**src/rtl/lenet_pkg.sv**
```systemverilog
// -----------------------------------------------------------------------------
// lenet_pkg
//  Shared constants, the frame sequencer state type and a one-hot check used by
//  the LeNet-5 frame controller and its byte-to-pixel packer.
//  No ports (package).
// -----------------------------------------------------------------------------
package lenet_pkg;

  localparam int PIX_W       = 18;                 // pixel width in bits
  localparam int N_PIX       = 784;                // 28x28 pixels per frame
  localparam int ADDR_W      = 10;                 // image buffer address width
  localparam int RES_W       = 10;                 // class vector width
  localparam int FRAME_BYTES = N_PIX * PIX_W / 8;  // 1764 bytes per frame

  typedef enum logic [2:0] {
    IDLE = 3'd0,
    LOAD = 3'd1,
    RUN  = 3'd2,
    WAIT = 3'd3,
    DONE = 3'd4
  } state_e;

  // True when exactly one bit of the class vector is set.
  function automatic logic onehot10(input logic [RES_W-1:0] v);
    int n;
    n = 0;
    for (int i = 0; i < RES_W; i++) begin
      if (v[i]) n++;
    end
    return (n == 1);
  endfunction

endpackage

```
**src/rtl/byte_pixel_packer.sv**
```systemverilog
// -----------------------------------------------------------------------------
// byte_pixel_packer
//  Packs an MSB-first byte stream into PIX_W-bit pixels. Each accepted byte is
//  shifted into a 25-bit accumulator; whenever 18 or more bits are held, the
//  oldest 18 are emitted as a pixel on the following cycle (registered output).
//  Ports:
//   clk, rst_n      clock, asynchronous active-low reset
//   clr             drop any partially assembled pixel
//   in_valid        in_byte is valid this cycle
//   in_byte [7:0]   next byte of the stream
//   out_valid       one-cycle strobe: out_pix holds a completed pixel
//   out_pix [17:0]  completed pixel
// -----------------------------------------------------------------------------
module byte_pixel_packer
  import lenet_pkg::*;
(
  input  logic             clk,
  input  logic             rst_n,
  input  logic             clr,
  input  logic             in_valid,
  input  logic [7:0]       in_byte,
  output logic             out_valid,
  output logic [PIX_W-1:0] out_pix
);

  // Up to 17 leftover bits plus one new byte.
  localparam int ACC_W = PIX_W + 7;
  localparam int CNT_W = $clog2(ACC_W + 1);
  localparam logic [CNT_W-1:0] PIX_W_C = CNT_W'(PIX_W);

  logic [ACC_W-1:0] acc_q, acc_d;
  logic [CNT_W-1:0] cnt_q, cnt_d;
  logic             out_valid_q, out_valid_d;
  logic [PIX_W-1:0] out_pix_q, out_pix_d;

  logic [ACC_W-1:0] acc_shift;
  logic [CNT_W-1:0] cnt_sum;

  always_comb begin
    acc_shift   = {acc_q[ACC_W-9:0], in_byte};
    cnt_sum     = cnt_q + CNT_W'(8);
    acc_d       = acc_q;
    cnt_d       = cnt_q;
    out_valid_d = 1'b0;
    out_pix_d   = out_pix_q;
    if (clr) begin
      acc_d = '0;
      cnt_d = '0;
    end else if (in_valid) begin
      acc_d = acc_shift;
      if (cnt_sum >= PIX_W_C) begin
        // Oldest 18 held bits sit at acc[cnt-1 -: 18]; shift them down to bit 0.
        out_valid_d = 1'b1;
        out_pix_d   = PIX_W'(acc_shift >> (cnt_sum - PIX_W_C));
        cnt_d       = cnt_sum - PIX_W_C;
      end else begin
        cnt_d = cnt_sum;
      end
    end
  end

  always_ff @(posedge clk or negedge rst_n) begin
    if (!rst_n) begin
      acc_q       <= '0;
      cnt_q       <= '0;
      out_valid_q <= 1'b0;
      out_pix_q   <= '0;
    end else begin
      acc_q       <= acc_d;
      cnt_q       <= cnt_d;
      out_valid_q <= out_valid_d;
      out_pix_q   <= out_pix_d;
    end
  end

  assign out_valid = out_valid_q;
  assign out_pix   = out_pix_q;

endmodule

```
**src/rtl/lenet_frame_ctrl.sv**
```systemverilog
// -----------------------------------------------------------------------------
// lenet_frame_ctrl
//  Frame sequencer between the UART byte receiver and the LeNet-5 core. Loads
//  a 1764-byte frame into the image buffer as 784 18-bit pixels, starts the
//  core, waits for its result and holds the class vector until the next frame
//  or a later_read re-run of the stored frame.
//  Ports:
//   clk, rst_n        clock, asynchronous active-low reset
//   rx_valid/rx_byte  received byte strobe and data
//   mem_we/addr/wdata image buffer write port
//   net_start         one-cycle start pulse to the core
//   net_done/result   completion strobe and class vector from the core
//   later_read        re-run inference on the stored frame
//   finish/outnum     result held / latched class vector
//   busy              high while loading or running
//   err               sticky overrun / timeout / non-one-hot flag
// -----------------------------------------------------------------------------
module lenet_frame_ctrl
  import lenet_pkg::*;
#(
  parameter int GAP_CYC = 50000,
  parameter int RUN_CYC = 16777215
) (
  input  logic              clk,
  input  logic              rst_n,
  input  logic              rx_valid,
  input  logic [7:0]        rx_byte,
  output logic              mem_we,
  output logic [ADDR_W-1:0] mem_addr,
  output logic [PIX_W-1:0]  mem_wdata,
  output logic              net_start,
  input  logic              net_done,
  input  logic [RES_W-1:0]  net_result,
  input  logic              later_read,
  output logic              finish,
  output logic [RES_W-1:0]  outnum,
  output logic              busy,
  output logic              err
);

  localparam int BYTE_W = $clog2(FRAME_BYTES + 1);
  localparam int GAP_W  = $clog2(GAP_CYC + 1);
  localparam int RUN_W  = $clog2(RUN_CYC + 1);

  localparam logic [BYTE_W-1:0] BYTE_LAST = BYTE_W'(FRAME_BYTES - 1);
  localparam logic [GAP_W-1:0]  GAP_LAST  = GAP_W'(GAP_CYC - 1);
  localparam logic [RUN_W-1:0]  RUN_LAST  = RUN_W'(RUN_CYC - 1);
  localparam logic [ADDR_W-1:0] ADDR_LAST = ADDR_W'(N_PIX - 1);

  state_e              state_q, state_d;
  logic [BYTE_W-1:0]   byte_cnt_q, byte_cnt_d;
  logic [GAP_W-1:0]    gap_q, gap_d;
  logic [RUN_W-1:0]    run_q, run_d;
  logic [ADDR_W-1:0]   addr_q, addr_d;
  logic                frame_valid_q, frame_valid_d;
  logic                net_start_q, net_start_d;
  logic                finish_q, finish_d;
  logic                busy_q, busy_d;
  logic                err_q, err_d;
  logic [RES_W-1:0]    outnum_q, outnum_d;

  logic                pk_clr;
  logic                pk_valid;
  logic                pk_out_valid;
  logic [PIX_W-1:0]    pk_out_pix;

  // Bytes only reach the packer in states that accept them; bytes arriving
  // while the core runs are dropped.
  assign pk_valid = rx_valid && ((state_q == IDLE) || (state_q == LOAD) || (state_q == DONE));

  byte_pixel_packer u_packer (
    .clk       (clk),
    .rst_n     (rst_n),
    .clr       (pk_clr),
    .in_valid  (pk_valid),
    .in_byte   (rx_byte),
    .out_valid (pk_out_valid),
    .out_pix   (pk_out_pix)
  );

  always_comb begin
    state_d       = state_q;
    byte_cnt_d    = byte_cnt_q;
    gap_d         = gap_q;
    run_d         = run_q;
    addr_d        = addr_q;
    frame_valid_d = frame_valid_q;
    err_d         = err_q;
    outnum_d      = outnum_q;
    net_start_d   = 1'b0;
    pk_clr        = 1'b0;

    case (state_q)
      IDLE, DONE: begin
        if (rx_valid) begin
          // First byte of a new frame; it is consumed by the packer now.
          // The buffer is being overwritten, so the stored frame is gone.
          state_d       = LOAD;
          byte_cnt_d    = BYTE_W'(1);
          gap_d         = '0;
          addr_d        = '0;
          frame_valid_d = 1'b0;
        end else if ((state_q == DONE) && later_read && frame_valid_q) begin
          // Re-run: the start pulse is issued straight from DONE so it
          // appears one cycle after later_read is taken.
          net_start_d = 1'b1;
          err_d       = 1'b0;
          run_d       = '0;
          state_d     = WAIT;
        end
      end

      LOAD: begin
        if (rx_valid) begin
          gap_d = '0;
          if (byte_cnt_q == BYTE_LAST) begin
            byte_cnt_d    = '0;
            frame_valid_d = 1'b1;
            state_d       = RUN;
          end else begin
            byte_cnt_d = byte_cnt_q + 1'b1;
          end
        end else if (gap_q == GAP_LAST) begin
          // Sender stalled: abandon the partial frame silently.
          byte_cnt_d = '0;
          gap_d      = '0;
          addr_d     = '0;
          pk_clr     = 1'b1;
          state_d    = IDLE;
        end else begin
          gap_d = gap_q + 1'b1;
        end
      end

      RUN: begin
        net_start_d = 1'b1;
        err_d       = 1'b0;
        run_d       = '0;
        state_d     = WAIT;
      end

      WAIT: begin
        if (net_done) begin
          outnum_d = net_result;
          err_d    = err_q | ~onehot10(net_result);
          state_d  = DONE;
        end else if (run_q == RUN_LAST) begin
          outnum_d = '0;
          err_d    = 1'b1;
          state_d  = DONE;
        end else begin
          run_d = run_q + 1'b1;
        end
      end

      default: state_d = IDLE;
    endcase

    // Overrun: a byte while the core is busy is dropped and flagged.
    if (rx_valid && ((state_q == RUN) || (state_q == WAIT))) begin
      err_d = 1'b1;
    end

    // The write address tracks the pixel currently on the write port and
    // wraps after the last pixel so it never leaves 0..N_PIX-1.
    if (pk_out_valid) begin
      addr_d = (addr_q == ADDR_LAST) ? '0 : addr_q + 1'b1;
    end

    busy_d   = (state_d == LOAD) || (state_d == RUN) || (state_d == WAIT);
    finish_d = (state_d == DONE);
  end

  always_ff @(posedge clk or negedge rst_n) begin
    if (!rst_n) begin
      state_q       <= IDLE;
      byte_cnt_q    <= '0;
      gap_q         <= '0;
      run_q         <= '0;
      addr_q        <= '0;
      frame_valid_q <= 1'b0;
      net_start_q   <= 1'b0;
      finish_q      <= 1'b0;
      busy_q        <= 1'b0;
      err_q         <= 1'b0;
      outnum_q      <= '0;
    end else begin
      state_q       <= state_d;
      byte_cnt_q    <= byte_cnt_d;
      gap_q         <= gap_d;
      run_q         <= run_d;
      addr_q        <= addr_d;
      frame_valid_q <= frame_valid_d;
      net_start_q   <= net_start_d;
      finish_q      <= finish_d;
      busy_q        <= busy_d;
      err_q         <= err_d;
      outnum_q      <= outnum_d;
    end
  end

  assign mem_we    = pk_out_valid;
  assign mem_addr  = addr_q;
  assign mem_wdata = pk_out_pix;
  assign net_start = net_start_q;
  assign finish    = finish_q;
  assign outnum    = outnum_q;
  assign busy      = busy_q;
  assign err       = err_q;

endmodule
```
**config.mk**
```make
export PLATFORM = asap7
export DESIGN_NAME = lenet_frame_ctrl
export DESIGN_NICKNAME = d
export VERILOG_FILES = /design/src/rtl/lenet_pkg.sv /design/src/rtl/byte_pixel_packer.sv /design/src/rtl/lenet_frame_ctrl.sv
export SDC_FILE = /design/constraint.sdc
export NUM_CORES = 1
export LEC_CHECK = 0
export ABC_CLOCK_PERIOD_IN_PS = 580
export BUFFER_PORTS_ARGS = -buffer_cell BUFx2_ASAP7_75t_R
export CAP_MARGIN = 20
export CORE_UTILIZATION = 50
export CORNER = BC
export CTS_CLUSTER_SIZE = 40
export DETAILED_ROUTE_END_ITERATION = 8
export GPL_TIMING_DRIVEN = 1
export PLACE_DENSITY_LB_ADDON = 0.15
export SETUP_SLACK_MARGIN = 30.0
export SYNTH_ARGS = -nofsm -noshare
export SYNTH_HDL_FRONTEND = slang
export SYNTH_HIERARCHICAL = 1
export SYNTH_MINIMUM_KEEP_SIZE = 0
export SYNTH_SLANG_ARGS = --single-unit
```
**constraint.sdc**
```tcl
# times in ps, capacitances in fF
create_clock -name clk -period 580 [get_ports clk]
set_clock_uncertainty 10 [all_clocks]
set_input_delay 174 -clock clk [delete_from_list [all_inputs] [get_ports clk]]
set_output_delay 174 -clock clk [all_outputs]
set_load 1 [all_outputs]
```
# [Yosys cells after proc, flatten, opt, wreduce, memory -nomap -nowiden]
# Index checks and enable logic that the tools add are counted.
# W data, S select, Z words.
[classes] n_reduce_logical=25 addsub=15 muxes=84 n_bitwise=3 eq_ne=27 shifts=1 n_lt_le_gt_ge=1
[op_table] cell="$mux W32" count=29
[op_table] cell="$add A32 B2 Y32 const B" count=9
[op_table] cell="$mux W24" count=4
[op_table] cell="$pmux W24 S3" count=1
[op_table] cell="$mux W10" count=7
[op_table] cell="$mux W16" count=3
[op_table] cell="$mux W11" count=4
[op_table] cell="$mux W17" count=2
[op_table] cell="$eq A32 B2 Y1 const B" count=1
[op_table] cell="$pmux W16 S2" count=1
[op_table] cell="$shr A25 B5 Y18" count=1
[op_table] cell="$add A24 B1 Y24 const B" count=1
[op_table] cell="$eq A24 B24 Y1 const B" count=1
[op_table] cell="$pmux W11 S2" count=1
[op_table] cell="$mux W3" count=7
[op_table] cell="$pmux W10 S2" count=1
[op_table] cell="$mux W1" count=17
[op_table] cell="$add A16 B1 Y16 const B" count=1
[op_table] cell="$eq A16 B16 Y1 const B" count=1
[op_table] cell="$mux W5" count=3
[op_table] cell="$eq A3 B2 Y1 const B" count=4
[op_table] cell="$ne A2 B2 Y1 const B" count=6
[op_table] cell="$pmux W3 S4" count=1
[op_table] cell="$reduce_and A4 Y1" count=3
[op_table] cell="other kinds (28)" count=47
[totals] elab_cells=171 out_inout_bits=43 regBits=120

# [Depth between registers and ports, before layout]
# Gate-level depths: netlist of the first run.
[depth] word_depth=45 depth_mapped=11 ltp_nobuf=10

# [Cells and area by module]
# Netlist of the first run, hierarchy kept.
[by_module_without_submodules] module="lenet_frame_ctrl" instances=1 area_each_um2=65.741 cells_each=460
[by_module_without_submodules] module="byte_pixel_packer" instances=1 area_each_um2=38.972 cells_each=297

# [Least setup slack after synthesis of the first run]
# OpenSTA, ideal clock, no wires.
[synth_timing] kind="input port to flip-flop" startpoint="in rx_valid" endpoint="reg u_packer.out_pix_q[0], in the netlist u_packer/out_pix[0]" path_slack_ps=187.9 path_stages=11 setup_time_ps=15.3 arrival_ps=366.8 required_ps=554.7 cell_sequence="BUFx2 > INVx1 > AND4x1 > AND2x2 > INVx1 > AND2x2 > OAI21x1 > INVx2 > BUFx3 > OA211x2 > AOI21x1"
[synth_via] elab_chain_cells=4 word_cells_on_any_way=5
[synth_lines] element="from (decl)" line_no="lenet_frame_ctrl.sv:26" rtl="input logic rx_valid,"
[synth_lines] element="$mux W1" line_no="lenet_frame_ctrl.sv:114" rtl="if (rx_valid) begin"
[synth_lines] element="$mux W1" line_no="lenet_frame_ctrl.sv:93" rtl="case (state_q)"
[synth_lines] element="via pk_clr" line_no="lenet_frame_ctrl.sv:62" rtl="logic pk_clr;"
[synth_lines] element="$not A1 Y1 (no line)"
[synth_lines] element="$reduce_and A3 Y1 (no line)"
[synth_lines] element="to (signal assigned)" line_no="byte_pixel_packer.sv:72" rtl="out_pix_q <= out_pix_d;"
[synth_lines] element="to (decl)" line_no="byte_pixel_packer.sv:34" rtl="logic [PIX_W-1:0] out_pix_q, out_pix_d;"
# The timed path passes the listed nets, and every way through them passes these cells.
# A chain may end at the register's enable or synchronous reset.

# [Worst setup path after layout of the first run]
[layout_timing] startpoint="in rx_valid" endpoint="reg u_packer.out_pix_q[2], in the netlist u_packer/out_pix[2]"
# Same word-level chain as after synthesis.

==> run metrics, run 1 <==
# setup viols final=0; Non-Filler Cell Area, Final=120 um2; Worst-path clk slew=11 ps; Clock Latency Late Sink=64 ps; area inside the core boundary=206 um2; stage delay of the slowest cell on the critical path=39 ps; unique cell type count in the Yosys netlist=46; Gate Count Post-Synth=757; Sequential Area=44.7 um2; Syn-to-layout area delta=14.3%; number of global-route vias before repair=6998; type of destination of the critical path=register; layout cell share with drive strength beyond 1=32.0%; routability congestion estimate=0.587; kind of critical path=in -> reg; initial core utilization=50.8%; # hold bufs at CTS=0; cell with the most instances after synthesis=DFFASRHQNx1; amount of wire on M3 after detailed routing=1.02 mm; average routed wire per standard cell=1.90 um; top-area cell type share of the netlist area=42.7%; most frequent cells after synthesis=DFFASRHQNx1, INVx1, OA211x2, OR3x1, AO21x1; footprint of the multi-input gates=52.1 um2; post-CTS setup buffer count=0; chip width=16.5 um; count of H-tree levels built during CTS=4; die extent in y=16.5 um; netlist area before placement=105 um2; worst min path class=reg -> reg; CP bufs+invs=4; Starting DRT DRC Count=288; count of filler cells inserted in the layout=1137; antenna-violating nets left=0; Boundary Pins=66; type of origin of the critical path=input port; peak supply drop=0.00349 V; total cell area at the placement stage=114 um2; Root Buffer Master=BUFx4; Sink Count=118; Synth area leader=DFFASRHQNx1; final-layout setup total negative slack=0 ps; data required time at the worst endpoint=614 ps; cell breakdown of the critical path=BUFx2, INVx1, AND4x1, AND2x2, INVx1, AND2x2, OAI21x1, INVx2, OA211x2, AOI21x1; Max Fclk=2.60 GHz; result of the run=finished, final reports clean; die footprint=271 um2; Detailed Place HPWL=1.43 mm; Antenna diodes=0; final layout net count=944; tightest slew margin relative to the limit=34.3%; Congestion Overflow GR=0; Post-Route WL=1.97 mm; worst setup slack before clock tree synthesis=139 ps; Placement Rows=53; CTS Buffer Depth=2; leakage power summed over all cells=59.6 nW; DRT Pass-1 Iters=5; DRC viols=0; post-route total power=1.59 mW; count of endpoints failing hold in the final timing report=0; top flip-flop cell by instance count after synthesis=DFFASRHQNx1; routed vias=7615; via count normalized by instance count=7.33; GRT Resource Usage Total=9.01%; number of gates resized after cts=0; maximum number of pins on one net before global-route repair=55; Syn. warnings=33; number of flip-flops and latches in the synthesized netlist=118; slowest CP cell=OA211x2; TritonCTS clock tree=built; top area cells in the synthesized netlist=DFFASRHQNx1, OA211x2, INVx1; setup repair after global routing missed its margin=no; post-route worst setup slack=196 ps; global-route wire length before repair=3.23 mm; count of input and output buffers=65; total power divided by cell area=13200 mW/mm2; M2 wire length=734 um; proportion of synthesized chip area in sequential cells=42.7%; crit-path leading delay family=buffers and inverters; M4 layer wire length in the routed design=148 um; proportion of synthesized flip-flops having asynchronous set or reset=100%; transition time of the tightest slew-check pin=210 ps; maximum fanout encountered on the critical timing path=21; max cap viols=0; fraction of the cycle the final worst path needs=66.3%; Num CTS Buffers=17; final worst path period need=384 ps; fin. max-slew vios=0; mean instance size in the synthesized netlist=0.138 um2; arrival time at the worst endpoint=418 ps
[kinds of logic after synthesis]
kind of cell	after synthesis	synth area share [%]
AO/OA/AOI/OAI	225	24.5
flip-flops	118	42.7
other	2	0.0835
AND/OR/NAND/NOR	257	22.8
buffers and inverters	139	7.49
adder cells (fa/ha/maj)	2	0.251
XOR/XNOR	14	2.14
[sequential cells by signal (all words and copies together) (netlist names), 2 cells and up]
signal / cells
u_packer/out_pix: 18
gap_q: 16
u_packer/cnt_q: 4
mem_addr: 10
u_packer/acc_q: 17
state_q: 2
run_q: 24
byte_cnt_q: 11
outnum: 10
[worst reg2reg max path, delay by kind of cell (launching register included)]
family / cells / stage delay [ps]
AO/OA/AOI/OAI: 3 / 59
AND/OR/NAND/NOR: 3 / 90
flip-flops: 1 / 63
buffers and inverters: 3 / 93
[power by group]
group / internal (mW) / switching, mW / leakage (nW)
combinational: 0.372 / 0.375 / 41.8
clock: 0.224 / 0.138 / 4.81
sequential: 0.375 / 0.102 / 12.9
total: 0.971 / 0.615 / 59.6
[final cells by class]
type,instances,area share [%]
Tie cell,118,4.31
Inverter,99,3.65
Clock inverter,8,0.621
Sequential cell,118,37.4
Multi-Input combinational cell,498,43.5
Tap cell,106,2.58
Clock buffer,23,3.75
Timing Repair Buffer,69,4.25
[stage by stage]
stage	util (%)	instances	hold WS, ps
floorplan	-	873	26.9
global placement	55.5	1008	28.4
detailed placement	55.5	1008	28.4
CTS	58.0	1039	28.6
global route	58.0	1039	30.1
finish	58.0	1039	28.5
[worst paths after layout]
check                                     start                    to  slack (ps)  cells after the start
setup / recovery                       rx_valid   u_packer/out_pix[2]         196                     10
hold / removal             u_packer/out_pix[17]  u_packer/out_pix[17]          28                      1
setup reg to reg                     state_q[0]   u_packer/out_pix[2]         248                      9
hold reg to reg            u_packer/out_pix[17]  u_packer/out_pix[17]          28                      1
max in group asynchronous                 rst_n   u_packer/out_pix[0]         336                      2
min in group asynchronous                 rst_n             outnum[1]         129                      1
[placed cells by master (no fill, tap or decap), drive strengths merged, types with 2 or more instances in the layout]
master,n
AOI21,23
AO221,2
AO22,2
OAI21,30
OR2,37
NAND2,42
XNOR2,10
OA21,22
AND3,29
OR3,47
XOR2,4
OA22,2
AND4,8
TIEHI,118
OR5,5
AND2,28
AO32,13
OA211,76
OR4,35
MAJ,2
NOR3,3
OA33,2
DFFASRHQN,118
AND5,2
INV,107
AOI211,4
AO21,42
BUF,92
NOR2,20
[routing by layer]
layer  share of wire (%)  vias to the layer above  track usage, %
M6                     0                        0               0
M5                   3.4                        0            2.94
M3                    52                      400            18.5
M2                    37                     4254            20.3
M7                     0                        -               0
M4                   7.5                       67            2.34
M1                     -                     2894               -
(Power assumes the default switching activity.)
==> run 2, diff against run 1 <==
Settings changed: ABC_AREA from default to 1, ABC_CLOCK_PERIOD_IN_PS 580 to 390.
Clock period 580 ps to 390 ps, I/O delays scaled along.
==> run 2 against run 1 <==
  * Worst setup slack worse by 98 ps
  * Die area grew 12%
  * First-iteration DRC count shrank 34%
  * Largest power group unchanged
  * Critical endpoint is now u_packer/out_pix[13]
  * Worst hold slack worse by 0.43 ps
  * Synthesized area grew 14%
==> run metrics, run 2 <==
Post-Route WL=2.13 mm (was 1.97 mm); # hold bufs at CTS=0 (unchanged); peak supply drop=0.00850 V (was 0.00349 V); type of destination of the critical path=register (unchanged); count of endpoints failing hold in the final timing report=0 (unchanged); number of instances in the placed design=1181 (was 1008); leading cell types in the layout, fill and taps excluded=INVx1, DFFASRHQNx1, TIEHIx1 (was DFFASRHQNx1, TIEHIx1, INVx1); kind of critical path=reg -> reg (was in -> reg); maximum number of pins on one net before global-route repair=46 (was 55); DRT Pass-1 Iters=4 (was 5); Syn-to-layout area delta=13.3% (was 14.3%); final layout net count=1111 (was 944); part of the power in the clock network=20.6% (was 22.8%); Congestion Overflow GR=0 (unchanged); amount of wire on M3 after detailed routing=1.07 mm (was 1.02 mm); maximum fanout encountered on the critical timing path=26 (was 21); result of the run=finished, final reports clean (unchanged); tightest slew margin relative to the limit=61.0% (was 34.3%); unique cell type count in the Yosys netlist=38 (was 46); Sink Count=118 (unchanged); via count normalized by instance count=6.69 (was 7.33); top flip-flop cell by instance count after synthesis=DFFASRHQNx1 (unchanged); total cell area at the placement stage=130 um2 (was 114 um2); Clock Latency Late Sink=62 ps (was 64 ps); global-route wire length before repair=3.45 mm (was 3.23 mm); fraction of power consumed by sequential logic=25.0% (was 30.1%); count of H-tree levels built during CTS=4 (unchanged); CTS Buffer Depth=2 (unchanged); Num CTS Buffers=17 (unchanged); die footprint=304 um2 (was 271 um2); max cap viols=0 (unchanged); stage delay of the slowest cell on the critical path=53 ps (was 39 ps); fin. max-slew vios=0 (unchanged); flip-flop count of the largest register after layout=24 (unchanged); chip width=17.4 um (was 16.5 um); fraction of the mapped netlist area in compound gates=22.9% (was 24.5%); Non-Filler Cell Area, Final=135 um2 (was 120 um2); Placement Rows=56 (was 53); netlist area before placement=119 um2 (was 105 um2); # setup viols final=0 (unchanged); fraction of the cycle the final worst path needs=75.0%; combinational family with the most area after synthesis=simple AND/OR/NAND/NOR gates (was compound AO/OA/AOI/OAI gates); average routed wire per standard cell=1.75 um (was 1.90 um); top area cells in the synthesized netlist=DFFASRHQNx1, OAI21x1, NOR2x1 (was DFFASRHQNx1, OA211x2, INVx1); layout cell share with drive strength beyond 1=18.8% (was 32.0%); mean instance size in the synthesized netlist=0.131 um2 (was 0.138 um2); proportion of synthesized flip-flops having asynchronous set or reset=100% (unchanged); count of input and output buffers=65 (unchanged); Gate Count Post-Synth=913 (was 757); count of filler cells inserted in the layout=1289 (was 1137); Worst-path clk slew=12 ps (was 11 ps); slowest CP cell=DFFASRHQNx1 (was OA211x2); most flop-heavy register=run_q (unchanged); routability congestion estimate=0.568 (was 0.587); number of flip-flops and latches in the synthesized netlist=118 (unchanged); top-area cell type share of the netlist area=37.5% (was 42.7%); initial core utilization=51.3% (was 50.8%); DRC viols=0 (unchanged); final-layout setup total negative slack=0 ps (unchanged); post-route total power=2.55 mW (was 1.59 mW); routed vias=8110 (was 7615); Root Buffer Master=BUFx4 (unchanged); leakage power summed over all cells=65.0 nW (was 59.6 nW); share of the core filled with cells in the final layout=58.1% (was 58.0%); M4 layer wire length in the routed design=135 um (was 148 um); Synth area leader=DFFASRHQNx1 (unchanged); non-filler instance count after layout=1213 (was 1039); number of gates resized after cts=0 (unchanged); arithmetic-cell share of the synthesized area counting full adders, half adders and majority gates=0% (was 0.251%); Comb pwr share=54.4% (was 47.1%); antenna-violating nets left=0 (unchanged); GRT Resource Usage Total=8.61% (was 9.01%); Boundary Pins=66 (unchanged); area inside the core boundary=233 um2 (was 206 um2); Antenna diodes=0 (unchanged); Internal Pwr Total=1.36 mW (was 0.971 mW); setup repair after global routing missed its margin=no (unchanged); Top Layer Used=M5 (unchanged); Detailed Place HPWL=1.59 mm (was 1.43 mm); total power divided by cell area=18900 mW/mm2 (was 13200 mW/mm2); TritonCTS clock tree=built (unchanged); transition time of the tightest slew-check pin=125 ps (was 210 ps); most common cell after layout, fill and taps aside=INVx1; die extent in y=17.4 um (was 16.5 um); cell with the most instances after synthesis=INVx1 (was DFFASRHQNx1); data required time at the worst endpoint=425 ps (was 614 ps); Starting DRT DRC Count=190 (was 288); Max Fclk=3.42 GHz; most frequent cells after synthesis=INVx1, DFFASRHQNx1, NOR2x1, OAI21x1, NAND2x1 (was DFFASRHQNx1, INVx1, OA211x2, OR3x1, AO21x1); number of global-route vias before repair=7294 (was 6998); sw power=1.19 mW (was 0.615 mW); Syn. warnings=33 (unchanged); final worst path period need=293 ps; CP most frequent cell=NOR2x1; M2 wire length=859 um (was 734 um); cell breakdown of the critical path=NOR2x1, AND3x1, NAND2x1, NOR2x1, NAND2x1, INVx1, NOR2x1, INVx1, NOR2x2, BUFx6f, OA21x2, AOI21x1 (was BUFx2, INVx1, AND4x1, AND2x2, INVx1, AND2x2, OAI21x1, INVx2, OA211x2, AOI21x1); XOR/XNOR share of the synthesized area=3.91% (was 2.14%); arrival time at the worst endpoint=328 ps (was 418 ps); worst min path class=reg -> reg (unchanged); proportion of synthesized chip area in sequential cells=37.5% (was 42.7%); simple-gate portion of the synthesized area=27.2% (was 22.8%); post-CTS setup buffer count=0 (unchanged); type of origin of the critical path=register (was input port); net switching share of the total power=46.8% (was 38.8%)
[run 2: cell types whose count changed in the layout (fill, tap and decap cells not counted), moves of 17 or more]
cell / previous run / this run
AO22x1: 2 / 19
XOR2x2: 4 / 24
NAND2x1: 39 / 91
OAI21x1: 30 / 97
OR4x1: 34 / 10
NOR2x1: 20 / 115
INVx1: 96 / 143
AOI21x1: 23 / 50
OA211x2: 76 / 1
OR3x1: 45 / 1
AND3x1: 28 / 46
OR2x2: 37 / 4
[run 2: area by class of cell]
type                       count  area [um2]  share of cell area [%]
multi-input combinational    610        64.5                    47.7
inverter                     149        6.63                    4.91
tie                          118        5.16                    3.82
clock buffer                  26        4.65                    3.44
sequential                   118        44.7                    33.1
tap                          112        3.27                    2.42
timing repair buffer          74        5.72                    4.23
clock inverter                 6       0.467                   0.345
[run 2: routing by layer]
layer	GRT usage (%)	vias up
M7	0	-
M6	0	0
M5	2.15	0
M4	2.11	57
M3	17.6	302
M2	20.2	4569
M1	-	3182
[run 2: worst max-delay path, delay by kind of cell (launching register included)]
family / cells / cell delay, ps
AND/OR/NAND/NOR: 7 / 116
flip-flops: 1 / 53
buffers and inverters: 3 / 52
AO/OA/AOI/OAI: 2 / 31
[run 2: kinds of logic after synthesis]
family                    after synthesis
other                                   2
and+or+nand+nor                       337
xor gates and xnor gates               29
AOI/OAI and AO/OA                     244
DFF                                   118
buffers and inverters                 183
[run 2: power groups by stage]
stage	clock (mW)	sequential [mW]	combinational (mW)
floorplan	0	0.618	1.27
global placement	0	0.644	1.39
detailed placement	0	0.644	1.39
CTS	0.532	0.637	1.40
global route	0.547	0.644	1.46
finish	0.526	0.637	1.39
[run 2: stage by stage]
stage,hold WS (ps),setup slack (ps)
2_1_floorplan,26.8,99.7
3_3_place_gp,28.1,59.8
3_5_place_dp,28.1,56.4
4_1_cts,28.4,101
5_1_grt,29.8,89.7
6_report,28.0,97.3
[run 2: final timing paths]
| kind | end | startpoint | slack, ps | depth (start not counted) |
|---|---|---|---|---|
| setup / recovery | u_packer/out_pix[13] | gap_q[0] | 97 | 12 |
| hold / removal | u_packer/out_pix[6] | u_packer/out_pix[6] | 28 | 1 |
| setup reg to reg | u_packer/out_pix[13] | gap_q[0] | 97 | 12 |
| hold reg to reg | u_packer/out_pix[6] | u_packer/out_pix[6] | 28 | 1 |
| max in group asynchronous | u_packer/acc_q[4] | rst_n | 232 | 2 |
| min in group asynchronous | run_q[13] | rst_n | 57 | 1 |
==> run 3, diff against run 2 <==
Settings changed: ABC_CLOCK_PERIOD_IN_PS 390 to 280.
Clock period 390 ps to 280 ps, I/O delays scaled along.
==> run 3 against run 2 <==
  * Count of clock-buffer cells in the layout increased by 1
  * Clock power increased by 51%
  * Via count increased by 0.80%
  * Power increased by 45%
  * Critical path depth decreased by 3
  * Wire length increased by 2.1%
  * Highest routed layer unchanged
==> run metrics, run 3 (synthesis gave the netlist of run 2 again) <==
sw power=1.69 mW (was 1.19 mW); leading cell types in the layout, fill and taps excluded=INVx1, DFFASRHQNx1, TIEHIx1 (unchanged); M4 usage in global routing=1.96% (was 2.11%); number of cells on the worst reg-to-reg path=9 (was 12); M3 routing resource usage after global routing=17.3% (was 17.6%); count of endpoints failing hold in the final timing report=0 (unchanged); r2r setup slk=37 ps (was 97 ps); worst min path class=in -> async (was reg -> reg); type of origin of the critical path=register (unchanged); average routed wire per standard cell=1.74 um (was 1.75 um); slowest CP cell=DFFASRHQNx1 (unchanged); result of the run=finished, final reports clean (unchanged); die footprint=304 um2 (unchanged); setup repair after global routing missed its margin=no (unchanged); Internal Pwr Total=2.02 mW (was 1.36 mW); peak supply drop=0.0118 V (was 0.00850 V); Post-Route WL=2.17 mm (was 2.13 mm); stage delay of the slowest cell on the critical path=51 ps (was 53 ps); Num CTS Buffers=17 (unchanged); max cap viols=0 (unchanged); kind of critical path=reg -> reg (unchanged); TritonCTS clock tree=built (unchanged); count of H-tree levels built during CTS=4 (unchanged); via count normalized by instance count=6.56 (was 6.69); Starting DRT DRC Count=105 (was 190); final worst path period need=243 ps (was 293 ps); DRC viols=0 (unchanged); Root Buffer Master=BUFx4 (unchanged); net switching share of the total power=45.5% (was 46.8%); Sink Count=118 (unchanged); count of filler cells inserted in the layout=1272 (was 1289); most used routing layer=M2 (unchanged); footprint of the multi-input gates=64.7 um2 (was 64.5 um2); antenna-violating nets left=0 (unchanged); final layout net count=1145 (was 1111); post-route worst setup slack=36.6 ps (was 97.3 ps); count of input and output buffers=65 (unchanged); capture point of the worst reg-to-reg path=run_q[12] (was u_packer/out_pix[13]); fin. max-slew vios=0 (unchanged); most flop-heavy register=run_q (unchanged); final-layout setup total negative slack=0 ps (unchanged); Detailed Place HPWL=1.65 mm (was 1.59 mm); Worst-path clk slew=12 ps (about the same); CP most frequent cell=NOR2x1 (unchanged); Sequential Area=44.7 um2 (unchanged); worst setup slack before clock tree synthesis=11.7 ps (was 56.4 ps); Comb pwr share=55.2% (was 54.4%); maximum fanout encountered on the critical timing path=5 (was 26); GRT Resource Usage Total=8.95% (was 8.61%); leakage power summed over all cells=69.4 nW (was 65.0 nW); global-route wire length before repair=3.60 mm (was 3.45 mm); DRT Pass-1 Iters=3 (was 4); Clock Latency Late Sink=61 ps (was 62 ps); area inside the core boundary=233 um2 (unchanged); layout cell share with drive strength beyond 1=21.8% (was 18.8%); total power divided by cell area=26700 mW/mm2 (was 18900 mW/mm2); cell breakdown of the critical path=NOR2x1, NAND2x1, NOR2x2, NAND2x2, NOR2x1, XOR2x2, NOR2x1, NAND2x1, OAI21x1 (was NOR2x1, AND3x1, NAND2x1, NOR2x1, NAND2x1, INVx1, NOR2x1, INVx1, NOR2x2, BUFx6f, OA21x2, AOI21x1); Syn-to-layout area delta=16.6% (was 13.3%); tightest slew margin relative to the limit=62.2% (was 61.0%); FF-to-FF Start=run_q[2] (was gap_q[0]); routability congestion estimate=0.592 (was 0.568); flip-flop count of the largest register after layout=24 (unchanged); type of destination of the critical path=register (unchanged); # setup viols final=0 (unchanged); fraction of the cycle the final worst path needs=86.9% (was 75.0%); initial core utilization=51.3% (unchanged); data required time at the worst endpoint=324 ps (was 425 ps); first element of the critical path=run_q[2] (was gap_q[0]); chip width=17.4 um (unchanged); routed vias=8175 (was 8110); transition time of the tightest slew-check pin=121 ps (was 125 ps); die extent in y=17.4 um (unchanged); arrival time at the worst endpoint=287 ps (was 328 ps); Antenna diodes=0 (unchanged); maximum number of pins on one net before global-route repair=36 (was 46); Max Fclk=4.11 GHz (was 3.42 GHz); part of the power in the clock network=21.4% (was 20.6%); M2 capacity usage during global routing=22.2% (was 20.2%); Placement Rows=56 (unchanged); fraction of power consumed by sequential logic=23.4% (was 25.0%); number of global-route vias before repair=7424 (was 7294); most common cell after layout, fill and taps aside=INVx1 (unchanged); Congestion Overflow GR=0 (unchanged); CTS Buffer Depth=2 (unchanged); Boundary Pins=66 (unchanged)
[run 3: cell count changes in the layout (fill, tap and decap cells not counted), sizes merged]
cell / before / now
BUF: 100 / 135
INV: 155 / 153
[run 3: power by group through the flow]
stage / sequential [mW] / combinational [mW] / clock, mW
final: 0.868 / 2.05 / 0.794
after global routing: 0.877 / 2.15 / 0.822
after CTS: 0.870 / 2.04 / 0.801
after detailed placement: 0.883 / 2.02 / 0
after global placement: 0.882 / 2.01 / 0
after floorplan: 0.860 / 1.78 / 0
[run 3: worst max path at each step]
stage | endpoint | cells past startpoint
2_1_floorplan | u_packer/out_pix[10] | 11
3_3_place_gp | u_packer/out_pix[2] | 12
3_5_place_dp | u_packer/out_pix[7] | 12
4_1_cts | u_packer/out_pix[5] | 12
5_1_grt | run_q[12] | 9
6_report | run_q[12] | 9
[run 3: critical path, delay by kind of cell (launching register included)]
kind,cells,cell delay (ps)
xor gates and xnor gates,1,27
AOI/OAI and AO/OA,1,10
and+or+nand+nor,7,135
DFF,1,51
[run 3: cell type report]
cell class / count / share of cell area [%]
tie: 118 / 3.71
inverter: 149 / 4.82
sequential: 118 / 32.2
timing repair buffer: 108 / 6.42
clock inverter: 4 / 0.241
multi-input combinational: 610 / 46.6
clock buffer: 27 / 3.74
tap: 112 / 2.35
[run 3: what timing repair did]
item | CTS | global route
cloned | 1 | 0
setup buffers | 4 | 8
hold buffers | 0 | 0
resized for setup | 2 | 7
pin swaps | 0 | 3
setup endpoints to repair | 20 | 20
[run 3: through the flow]
stage               power [mW]  hold slack [ps]  area (um2)  utilization (%)  std cells
finish                    3.71             24.7         139             59.8       1246
global route              3.85             22.7         139             59.8       1246
CTS                       3.71             24.5         138             59.4       1238
detailed placement        2.90             28.7         132             56.8       1202
global placement          2.89             28.1         132             56.8       1202
floorplan                 2.64             26.8         124                -       1029
[run 3: layer usage]
layer	up-vias	share of wire, %	wire, um
M7	-	0	0
M6	0	0	0
M5	0	2.6	57
M4	60	6.2	134
M3	307	49	1070
M2	4558	42	908
M1	3250	-	-
